===== src/rtl/boron_pkg.sv =====
// Shared definitions for the BORON key schedule: 4-bit S-box pair, step constants
// and the engine state encoding.
package boron_pkg;

  localparam int ROT_AMT = 13;
  localparam int RC_LSB  = 59;
  localparam int RC_W    = 5;

  typedef enum logic [1:0] {
    IDLE = 2'd0,
    PREP = 2'd1,
    EMIT = 2'd2,
    DONE = 2'd3
  } ks_state_e;

  function automatic logic [3:0] sbox4(input logic [3:0] x);
    logic [3:0] y;
    case (x)
      4'h0: y = 4'hE;
      4'h1: y = 4'h4;
      4'h2: y = 4'hB;
      4'h3: y = 4'h1;
      4'h4: y = 4'h7;
      4'h5: y = 4'h9;
      4'h6: y = 4'hC;
      4'h7: y = 4'hA;
      4'h8: y = 4'hD;
      4'h9: y = 4'h2;
      4'hA: y = 4'h0;
      4'hB: y = 4'hF;
      4'hC: y = 4'h8;
      4'hD: y = 4'h5;
      4'hE: y = 4'h3;
      4'hF: y = 4'h6;
      default: y = 4'h0;
    endcase
    return y;
  endfunction

  function automatic logic [3:0] sbox4_inv(input logic [3:0] x);
    logic [3:0] y;
    case (x)
      4'h0: y = 4'hA;
      4'h1: y = 4'h3;
      4'h2: y = 4'h9;
      4'h3: y = 4'hE;
      4'h4: y = 4'h1;
      4'h5: y = 4'hD;
      4'h6: y = 4'hF;
      4'h7: y = 4'h4;
      4'h8: y = 4'hC;
      4'h9: y = 4'h5;
      4'hA: y = 4'h7;
      4'hB: y = 4'h2;
      4'hC: y = 4'h6;
      4'hD: y = 4'h8;
      4'hE: y = 4'h0;
      4'hF: y = 4'hB;
      default: y = 4'h0;
    endcase
    return y;
  endfunction

endpackage


===== src/rtl/boron_ks_step.sv =====
// One combinational key-schedule step: forward f (rotl, S-box, rc xor) or its exact
// inverse g, selected by inv.
module boron_ks_step
  import boron_pkg::*;
#(
  parameter int KEY_W = 80
) (
  input  logic [KEY_W-1:0] key,
  input  logic [RC_W-1:0]  rc,
  input  logic             inv,
  output logic [KEY_W-1:0] next_key
);

  localparam logic WIDE_KEY = 1'(KEY_W == 128);

  logic [KEY_W-1:0] fwd_s;
  logic [KEY_W-1:0] inv_mix_s;
  logic [KEY_W-1:0] inv_s;

  // Both directions are built every cycle; inv only picks the result.
  always_comb begin
    fwd_s = {key[KEY_W-ROT_AMT-1:0], key[KEY_W-1:KEY_W-ROT_AMT]};
    fwd_s[3:0] = sbox4(fwd_s[3:0]);
    fwd_s[7:4] = WIDE_KEY ? sbox4(fwd_s[7:4]) : fwd_s[7:4];
    fwd_s[RC_LSB +: RC_W] = fwd_s[RC_LSB +: RC_W] ^ rc;

    inv_mix_s = key;
    inv_mix_s[RC_LSB +: RC_W] = inv_mix_s[RC_LSB +: RC_W] ^ rc;
    inv_mix_s[3:0] = sbox4_inv(inv_mix_s[3:0]);
    inv_mix_s[7:4] = WIDE_KEY ? sbox4_inv(inv_mix_s[7:4]) : inv_mix_s[7:4];
    inv_s = {inv_mix_s[ROT_AMT-1:0], inv_mix_s[KEY_W-1:ROT_AMT]};

    next_key = inv ? inv_s : fwd_s;
  end

endmodule


===== src/rtl/boron_key_sched_engine.sv =====
// Iterative BORON key-schedule engine: streams ROUNDS+1 round keys over valid/ready,
// forward order directly or reverse order after a ROUNDS-cycle roll-forward.
module boron_key_sched_engine
  import boron_pkg::*;
#(
  parameter int KEY_W  = 80,
  parameter int ROUNDS = 25,
  parameter int RK_W   = 64
) (
  input  logic             clk,
  input  logic             rst,
  input  logic             i_start,
  input  logic             i_mode,
  input  logic [KEY_W-1:0] i_key,
  input  logic             i_abort,
  output logic             o_busy,
  output logic             o_rk_valid,
  input  logic             i_rk_ready,
  output logic [RK_W-1:0]  o_rk,
  output logic [4:0]       o_rk_idx,
  output logic             o_done
);

  localparam logic [4:0] LAST_IDX = 5'(ROUNDS);
  localparam logic [4:0] PREP_END = 5'(ROUNDS - 1);

  ks_state_e        state_r, state_next_s;
  logic [KEY_W-1:0] key_state_r, key_next_s, step_key_s;
  logic [4:0]       idx_r, idx_next_s, step_rc_s;
  logic             mode_r, mode_next_s;
  logic             busy_r, valid_r, done_r;
  logic             step_inv_s, hs_s, last_key_s;

  // Step control: PREP and forward EMIT roll with rc=idx+1, reverse EMIT unrolls with rc=idx.
  always_comb begin
    hs_s       = valid_r & i_rk_ready;
    step_inv_s = mode_r & (state_r == EMIT);
    step_rc_s  = step_inv_s ? idx_r : idx_r + 5'd1;
    last_key_s = mode_r ? (idx_r == 5'd0) : (idx_r == LAST_IDX);
  end

  boron_ks_step #(
    .KEY_W(KEY_W)
  ) u_step (
    .key     (key_state_r),
    .rc      (step_rc_s),
    .inv     (step_inv_s),
    .next_key(step_key_s)
  );

  // Next-state logic; idx doubles as the PREP round counter so EMIT starts at ROUNDS.
  always_comb begin
    state_next_s = state_r;
    key_next_s   = key_state_r;
    idx_next_s   = idx_r;
    mode_next_s  = mode_r;
    if (i_abort) begin
      state_next_s = IDLE;
    end else begin
      case (state_r)
        IDLE: begin
          if (i_start) begin
            mode_next_s  = i_mode;
            key_next_s   = i_key;
            idx_next_s   = 5'd0;
            state_next_s = i_mode ? PREP : EMIT;
          end else begin
            state_next_s = IDLE;
          end
        end
        PREP: begin
          key_next_s = step_key_s;
          idx_next_s = idx_r + 5'd1;
          if (idx_r == PREP_END) begin
            state_next_s = EMIT;
          end else begin
            state_next_s = PREP;
          end
        end
        EMIT: begin
          if (hs_s && last_key_s) begin
            state_next_s = DONE;
          end else if (hs_s) begin
            key_next_s = step_key_s;
            idx_next_s = mode_r ? idx_r - 5'd1 : idx_r + 5'd1;
          end else begin
            state_next_s = EMIT;
          end
        end
        DONE:    state_next_s = IDLE;
        default: state_next_s = IDLE;
      endcase
    end
  end

  // State and output registers; flags are decoded from the next state so they align with it.
  always_ff @(posedge clk or negedge rst) begin
    if (!rst) begin
      state_r     <= IDLE;
      key_state_r <= '0;
      idx_r       <= 5'd0;
      mode_r      <= 1'b0;
      busy_r      <= 1'b0;
      valid_r     <= 1'b0;
      done_r      <= 1'b0;
    end else begin
      state_r     <= state_next_s;
      key_state_r <= key_next_s;
      idx_r       <= idx_next_s;
      mode_r      <= mode_next_s;
      busy_r      <= (state_next_s != IDLE);
      valid_r     <= (state_next_s == EMIT);
      done_r      <= (state_next_s == DONE);
    end
  end

  assign o_busy     = busy_r;
  assign o_rk_valid = valid_r;
  assign o_done     = done_r;
  assign o_rk       = key_state_r[RK_W-1:0];
  assign o_rk_idx   = idx_r;

endmodule


===== config.mk =====
export PLATFORM = ihp-sg13g2
export DESIGN_NAME = boron_key_sched_engine
export DESIGN_NICKNAME = d
export VERILOG_FILES = /design/src/rtl/boron_pkg.sv /design/src/rtl/boron_ks_step.sv /design/src/rtl/boron_key_sched_engine.sv
export SDC_FILE = /design/constraint.sdc
export NUM_CORES = 1
export LEC_CHECK = 0
export BUFFER_PORTS_ARGS = -buffer_cell sg13g2_buf_2
export CORE_MARGIN = 20
export CORE_UTILIZATION = 38
export CTS_CLUSTER_SIZE = 4
export DETAILED_ROUTE_END_ITERATION = 10
export MAX_ROUTING_LAYER = Metal4
export PLACE_DENSITY_LB_ADDON = 0.1
export RECOVER_POWER = 50
export REMOVE_ABC_BUFFERS = 1
export SLEW_MARGIN = 10
export SYNTH_ARGS = -nofsm -noshare
export SYNTH_HDL_FRONTEND = slang
export SYNTH_SLANG_ARGS = --single-unit

===== constraint.sdc =====
create_clock -name clk -period 2.25 [get_ports clk]
set_input_delay 0.1125 -clock clk [delete_from_list [all_inputs] [get_ports clk]]
set_output_delay 0.1125 -clock clk [all_outputs]
set_load 0.01 [all_outputs]

==> flow_summary_export.csv, run 1 <==
group,metric,value,unit
cells_and_area,n_antenna_cell,0,
worst_setup_path,worstSetupStartpointType,"register",
worst_setup_path,crit_required,2430,ps
floorplanning,row_count,45,
timing,relSlewSlack,83.0,%
power_and_ir_drop,ir_drop,3.49,mV
detailed_routing,wl,24600,µm
worst_setup_path,reg2reg_depth,8,
timing,finalMaxSlewViolations,0,
worst_setup_path,path_cells,"buf_1 -> nand3b_1 -> buf_2 -> buf_1 -> nor2_1 -> a21oi_1 -> mux2_1 -> mux2_1",
synth,synth_seq_area_share,39.1,%
worst_setup_path,crit_start,"state_r[0]",
worst_setup_path,cpMaxStageDelayCell,"nand3b_1",
synth,synth_area_leader_cell,"dfrbpq_1",
clock_network,numCtsBuffers,17,
timing,tns,0,ps
timing,fin_crit,1730,ps
floorplanning,n_tap_cell,0,
timing,worst_pin_slew,427,ps
synth,synthDistinctLibCells,29,
status,outcome,"complete, but fails checks",
timing,fin_hold_ws,83.5,ps
floorplanning,start_util,38.8,%
global_routing,grt_pass1_wl,37600,µm
synth,syn_inst,629,
floorplanning,die_h,213,µm
floorplanning,dieArea,45400,µm²
clock_network,cts_tree,"done",
worst_setup_path,path_max_fanout,8,
place,gp_congestion,0.693,
worst_setup_path,endpoint,"key_state_r[59]",
global_routing,grt_max_degree,17,
place,place_ws,486,ps
clock_network,h-tree-depth,4,
detailed_routing,drtAntennaViolNets,0,
cells_and_area,nets,850,
place,port_buffers,157,
detailed_routing,drtIter0Drc,132,
worst_setup_path,r2r_start,"state_r[0]",
worst_setup_path,max_stage_delay,410,ps
power_and_ir_drop,leakage,1.10,µW
worst_setup_path,critPathKind,"register to register",
global_routing,top_usage_layer,"Metal2",
global_routing,antenna_found_initial,0,
status,violations,"max-fanout violations",
worst_setup_path,cp-end-kind,"register",
timing,rsz0062_at_grt,"no",
hold_path,hp-class,"input pin to register",
timing,setup_viol,0,
worst_setup_path,r2r_setup_slack,520,ps
floorplanning,io_pins,158,
clock_network,cts_max_path_buffers,2,
timing,period_share,77.0,%
worst_setup_path,worstPathArrival,1920,ps
clock_network,cts.clk_slew.worst_paths,30,ps
global_routing,grt_util_metal2,17.4,%
detailed_routing,wire_per_inst,32.1,µm
synth,yosys_register_bits,91,
synth,synth_top_area_share,39.1,%
timing,fin_ws,518,ps
place,dpl.hpwl,19800,µm
worst_setup_path,r2r-end,"key_state_r[59]",
timing,max_freq,0.577,GHz
synth,ys_warn_count,1,
detailed_routing,avgViaCountPerCell,6.12,
clock_network,cts_root_buf,"buf_8",
timing,skew,5.15,ps
synth,avgSynthCellArea,18.1,µm²
global_routing,grt_use_metal3,12.5,%
timing,drv_fanout,1,
cells_and_area,design_area,13100,µm²
timing,hold_violations,0,
power_and_ir_drop,p_per_area,516,nW/µm²
detailed_routing,drcViolationCount,0,
cells_and_area,area_delta_synth_final,14.6,%
clock_network,cts_setup_buffers,0,
place,placed_area,12300,µm²
detailed_routing,dr_total_vias,4691,
cells_and_area,drive_gt1_share,18.3,%
clock_network,clock-sinks,91,
floorplanning,core,29400,µm²
global_routing,gr-usage-metal4,0,%
global_routing,grt_overflow,0,
detailed_routing,drt_pre_antenna_iters,4,
floorplanning,die_x,213,µm
run,drv_cap,0,
global_routing,grt_usage,10.2,%
synth,syn_area,11400,µm²
synth,synthTopCellsByArea,"dfrbpq_1 39%, mux2_1 35%, buf_1 5.5%",
global_routing,grt_pass1_vias,5232,
clock_network,clock_latency,300,ps
per-stage QoR:
step                cells  util, %  power, µW
detailed placement    743     41.9       5250
floorplan             513        -       4590
global placement      743     41.9       5230
CTS                   766     44.6       6860
global route          767     44.4       7100
finish                767     44.4       6740
cells by family after synthesis:
family                    count (synthesis)  synth area share [%]
AOI/OAI and AO/OA                        75                  6.67
xor gates and xnor gates                 17                  2.17
buffers and inverters                   131                  9.95
DFF                                      91                  39.1
muxes                                   217                  34.6
and+or+nand+nor                          98                  7.52
repair_timing:
action	CTS	global route
hold buffers	1	1
hold endpoints to repair	1	1
resized for setup	0	0
cell usage after synthesis:
cell type  number
inv_1          15
a22oi_1         9
a21o_1         10
and2_1         11
dfrbpq_1       91
or3_1           2
a221oi_1        5
buf_1          86
nor2_2          1
xnor2_1        14
buf_8           3
nand3b_1        3
mux2_1        217
a21oi_1        25
buf_4          14
nor3_1          3
nand4_1         2
nand3_1        11
nand2b_1        8
buf_16          1
o21ai_1        26
nor2b_1         9
and3_1          3
buf_2          12
xor2_1          3
nor2_1         24
or2_1           4
nor4_1          2
nand2_1        15
metal layers:
metal   part of all wire [%]  routed length, µm  up-vias
Metal1                     -                  -     2478
Metal2                    51              12500     2175
Metal3                    49              12000       38
Metal4                  0.71                175        0
Metal5                     0                  0        -
area by class of cell:
type,count,area [µm²]
fillers,1801,16300
inverters,15,81.6
clock inverters,5,27.2
repair buffers,232,1930
multi-input cells,407,5800
clock buffers,17,749
flip-flops and latches,91,4460
flip-flops by register name (all words and copies together) (netlist names):
name,cells
o_rk_idx,5
state_r,2
o_rk_valid,1
o_busy,1
o_done,1
key_state_r,80
mode_r,1
layout by cell type (no fill, tap or decap), drive strengths merged:
cell type,n
buf,247
mux2,217
dfrbpq,91
o21ai,26
a21oi,25
nor2,25
inv,20
nand2,15
xnor2,14
and2,11
nand3,11
a21o,10
nor2b,9
a22oi,9
nand2b,8
a221oi,5
or2,4
nor3,3
nand3b,3
and3,3
xor2,3
nor4,2
nand4,2
or3,2
dlygate4sd3,2
where the power goes:
group | switching (µW) | internal, µW
sequential | 369 | 2880
combinational | 818 | 1080
clock | 516 | 1070
worst max-delay path: cells and delay by family, from the launching register on:
family          cells  cell delay, ps
mux                 2             250
compound gates      1              50
buf+inv             3             590
flops               1             220
simple gates        2             510
worst min path at each step:
stage / to / startpoint / depth (start not counted)
after floorplan: state_r[0] / i_abort / 1
after global placement: state_r[0] / i_abort / 2
after detailed placement: state_r[0] / i_abort / 2
after CTS: mode_r / i_mode / 2
after global routing: key_state_r[51] / i_key[51] / 3
final: key_state_r[6] / i_key[6] / 4
Power figures use the tool's default switching activity.
==> run 2, diff against run 1 <==
- clock period: 2.25 -> 1.71 ns (I/O delays scaled with it)
==> run 2 against run 1 <==
Effect of this change: the flow still finishes with violations (max-fanout violations); non-clock buffer count increased by 14; flip-flop and latch count unchanged; cell area increased by 0.49%; critical path depth decreased by 2; die area unchanged; first-iteration DRC count increased by 14%; cell count increased by 1.8%; global-route usage about the same; worst setup slack got worse by 300 ps; utilization increased by 0.22 points; largest power group unchanged; highest routed layer unchanged.
==> flow_summary_export.csv, run 2 (synthesis results as in run 1) <==
group,metric,value,unit
status,outcome,"complete, but fails checks",
status,violations,"max-fanout violations",
global_routing,grt_max_degree,17,
worst_setup_path,cp_common_cell,"mux2_1",
power_and_ir_drop,p_per_area,672,nW/µm²
place,port_buffers,157,
worst_setup_path,worstSetupStartpointType,"register",
worst_setup_path,worstPathArrival,1680,ps
timing,setup_viol,0,
cells_and_area,final_common_cell,"mux2_1",
detailed_routing,drtAntennaViolNets,0,
global_routing,grt_usage,10.2,%
worst_setup_path,max_stage_delay,260,ps
worst_setup_path,crit_start,"mode_r",
clock_network,cts.clk_slew.worst_paths,30,ps
cells_and_area,post-route-util,44.6,%
timing,drv_fanout,1,
power_and_ir_drop,ir_drop,18.1,mV
detailed_routing,dr_total_vias,4621,
worst_setup_path,path_max_fanout,8,
worst_setup_path,cpMaxStageDelayCell,"dfrbpq_1",
floorplanning,row_count,45,
clock_network,post_cts_resized,0,
timing,relSlewSlack,87.6,%
floorplanning,die_h,213,µm
cells_and_area,final_cell_mix,"217 x mux2_1, 141 x buf_1, 102 x buf_2, 91 x dfrbpq_1, 26 x o21ai_1",
worst_setup_path,cp-end-kind,"register",
detailed_routing,drtIter0Drc,150,
place,gp_congestion,0.696,
detailed_routing,drt_pre_antenna_iters,4,
cells_and_area,n_antenna_cell,0,
hold_path,hp-class,"input pin to register",
floorplanning,dieArea,45400,µm²
clock_network,clock_latency,310,ps
cells_and_area,n_fill_cell,1797,
global_routing,grt_overflow,0,
power_and_ir_drop,total_power,8810,µW
detailed_routing,dr_wl_metal4,276,µm
timing,worst_pin_slew,310,ps
detailed_routing,wl_metal2,12500,µm
floorplanning,start_util,38.8,%
power_and_ir_drop,leakage,1.09,µW
clock_network,clock-sinks,91,
timing,hold_violations,0,
floorplanning,core,29400,µm²
cells_and_area,nets,864,
cells_and_area,area_delta_synth_final,15.1,%
detailed_routing,drcViolationCount,0,
floorplanning,io_pins,158,
worst_setup_path,critPathKind,"register to register",
cells_and_area,regMostFlops,"key_state_r",
global_routing,antenna_found_initial,0,
clock_network,cts_setup_buffers,0,
worst_setup_path,r2r_setup_slack,220,ps
clock_network,cts_tree,"done",
timing,rsz0062_at_grt,"no",
detailed_routing,wl,24500,µm
place,placed_cells,756,
global_routing,grt_pass1_wl,37800,µm
detailed_routing,avgViaCountPerCell,5.92,
clock_network,cts_max_path_buffers,2,
hold_path,worstHoldStart,"i_key[67]",
timing,max_freq,0.669,GHz
place,dpl.hpwl,20100,µm
timing,period_share,87.4,%
clock_network,hold_buffers,3,
run,drv_cap,0,
global_routing,grt_pass1_vias,5301,
floorplanning,die_x,213,µm
timing,finalMaxSlewViolations,0,
worst_setup_path,crit_required,1900,ps
detailed_routing,wl_metal3,11800,µm
timing,fin_crit,1490,ps
cells_and_area,largest_reg_flops,80,
worst_setup_path,r2r_start,"mode_r",
detailed_routing,wire_per_inst,31.4,µm
timing,tns,0,ps
cells_and_area,instances_no_fill,781,
timing,skew,14.2,ps
cells_and_area,drive_gt1_share,15.4,%
clock_network,cts_root_buf,"buf_8",
timing,fin_hold_ws,57.9,ps
clock_network,h-tree-depth,4,
worst_setup_path,path_cells,"nand3b_1 -> buf_1 -> buf_1 -> mux2_1 -> mux2_1 -> mux2_1",
floorplanning,n_tap_cell,0,
clock_network,numCtsBuffers,17,
[run 2: changes by cell type in the layout (fill, tap and decap cells not counted), sizes merged]
cell         previous run  this run
buf                   247       260
dlygate4sd3             2         3
[run 2: per-stage QoR]
| step | setup WS (ps) | instance area (µm²) |
|---|---|---|
| 2_1_floorplan | -1720 | 10300 |
| 3_3_place_gp | 285 | 12400 |
| 3_5_place_dp | 237 | 12400 |
| 4_1_cts | 275 | 13200 |
| 5_1_grt | 171 | 13100 |
| 6_report | 216 | 13100 |
[run 2: report_power, final]
group	total [µW]	internal (µW)	switching (µW)
registers	4270	3790	483
logic	2460	1400	1070
clock network	2080	1410	670
[run 2: critical path: cells and delay by family (launching register included)]
| family | cells | cell delay [ps] |
|---|---|---|
| buffers and inverters | 2 | 470 |
| muxes | 3 | 400 |
| DFF | 1 | 260 |
| and+or+nand+nor | 1 | 240 |
[run 2: layout make-up]
type | count | area, µm² | area share, %
multi-input combinational | 407 | 5800 | 44.2
sequential | 91 | 4460 | 34.0
timing repair buffer | 246 | 2000 | 15.2
clock inverter | 5 | 27.2 | 0.208
clock buffer | 17 | 749 | 5.71
inverter | 15 | 81.6 | 0.623
[run 2: metal layers]
layer / global-route usage (%) / vias up / part of all wire [%]
Metal2: 17.3 / 2059 / 51
Metal4: 0.0295 / 0 / 1.1
Metal1: - / 2509 / -
Metal3: 12.6 / 53 / 48
Metal5: - / - / 0
[run 2: worst paths after layout]
kind                                   endpoint  depth (start not counted)
worst max-delay path            key_state_r[76]                          6
worst min-delay path            key_state_r[67]                          4
worst max register to register  key_state_r[76]                          6
worst min register to register  key_state_r[68]                          2
max in group asynchronous       key_state_r[15]                          4
min in group asynchronous       key_state_r[34]                          2
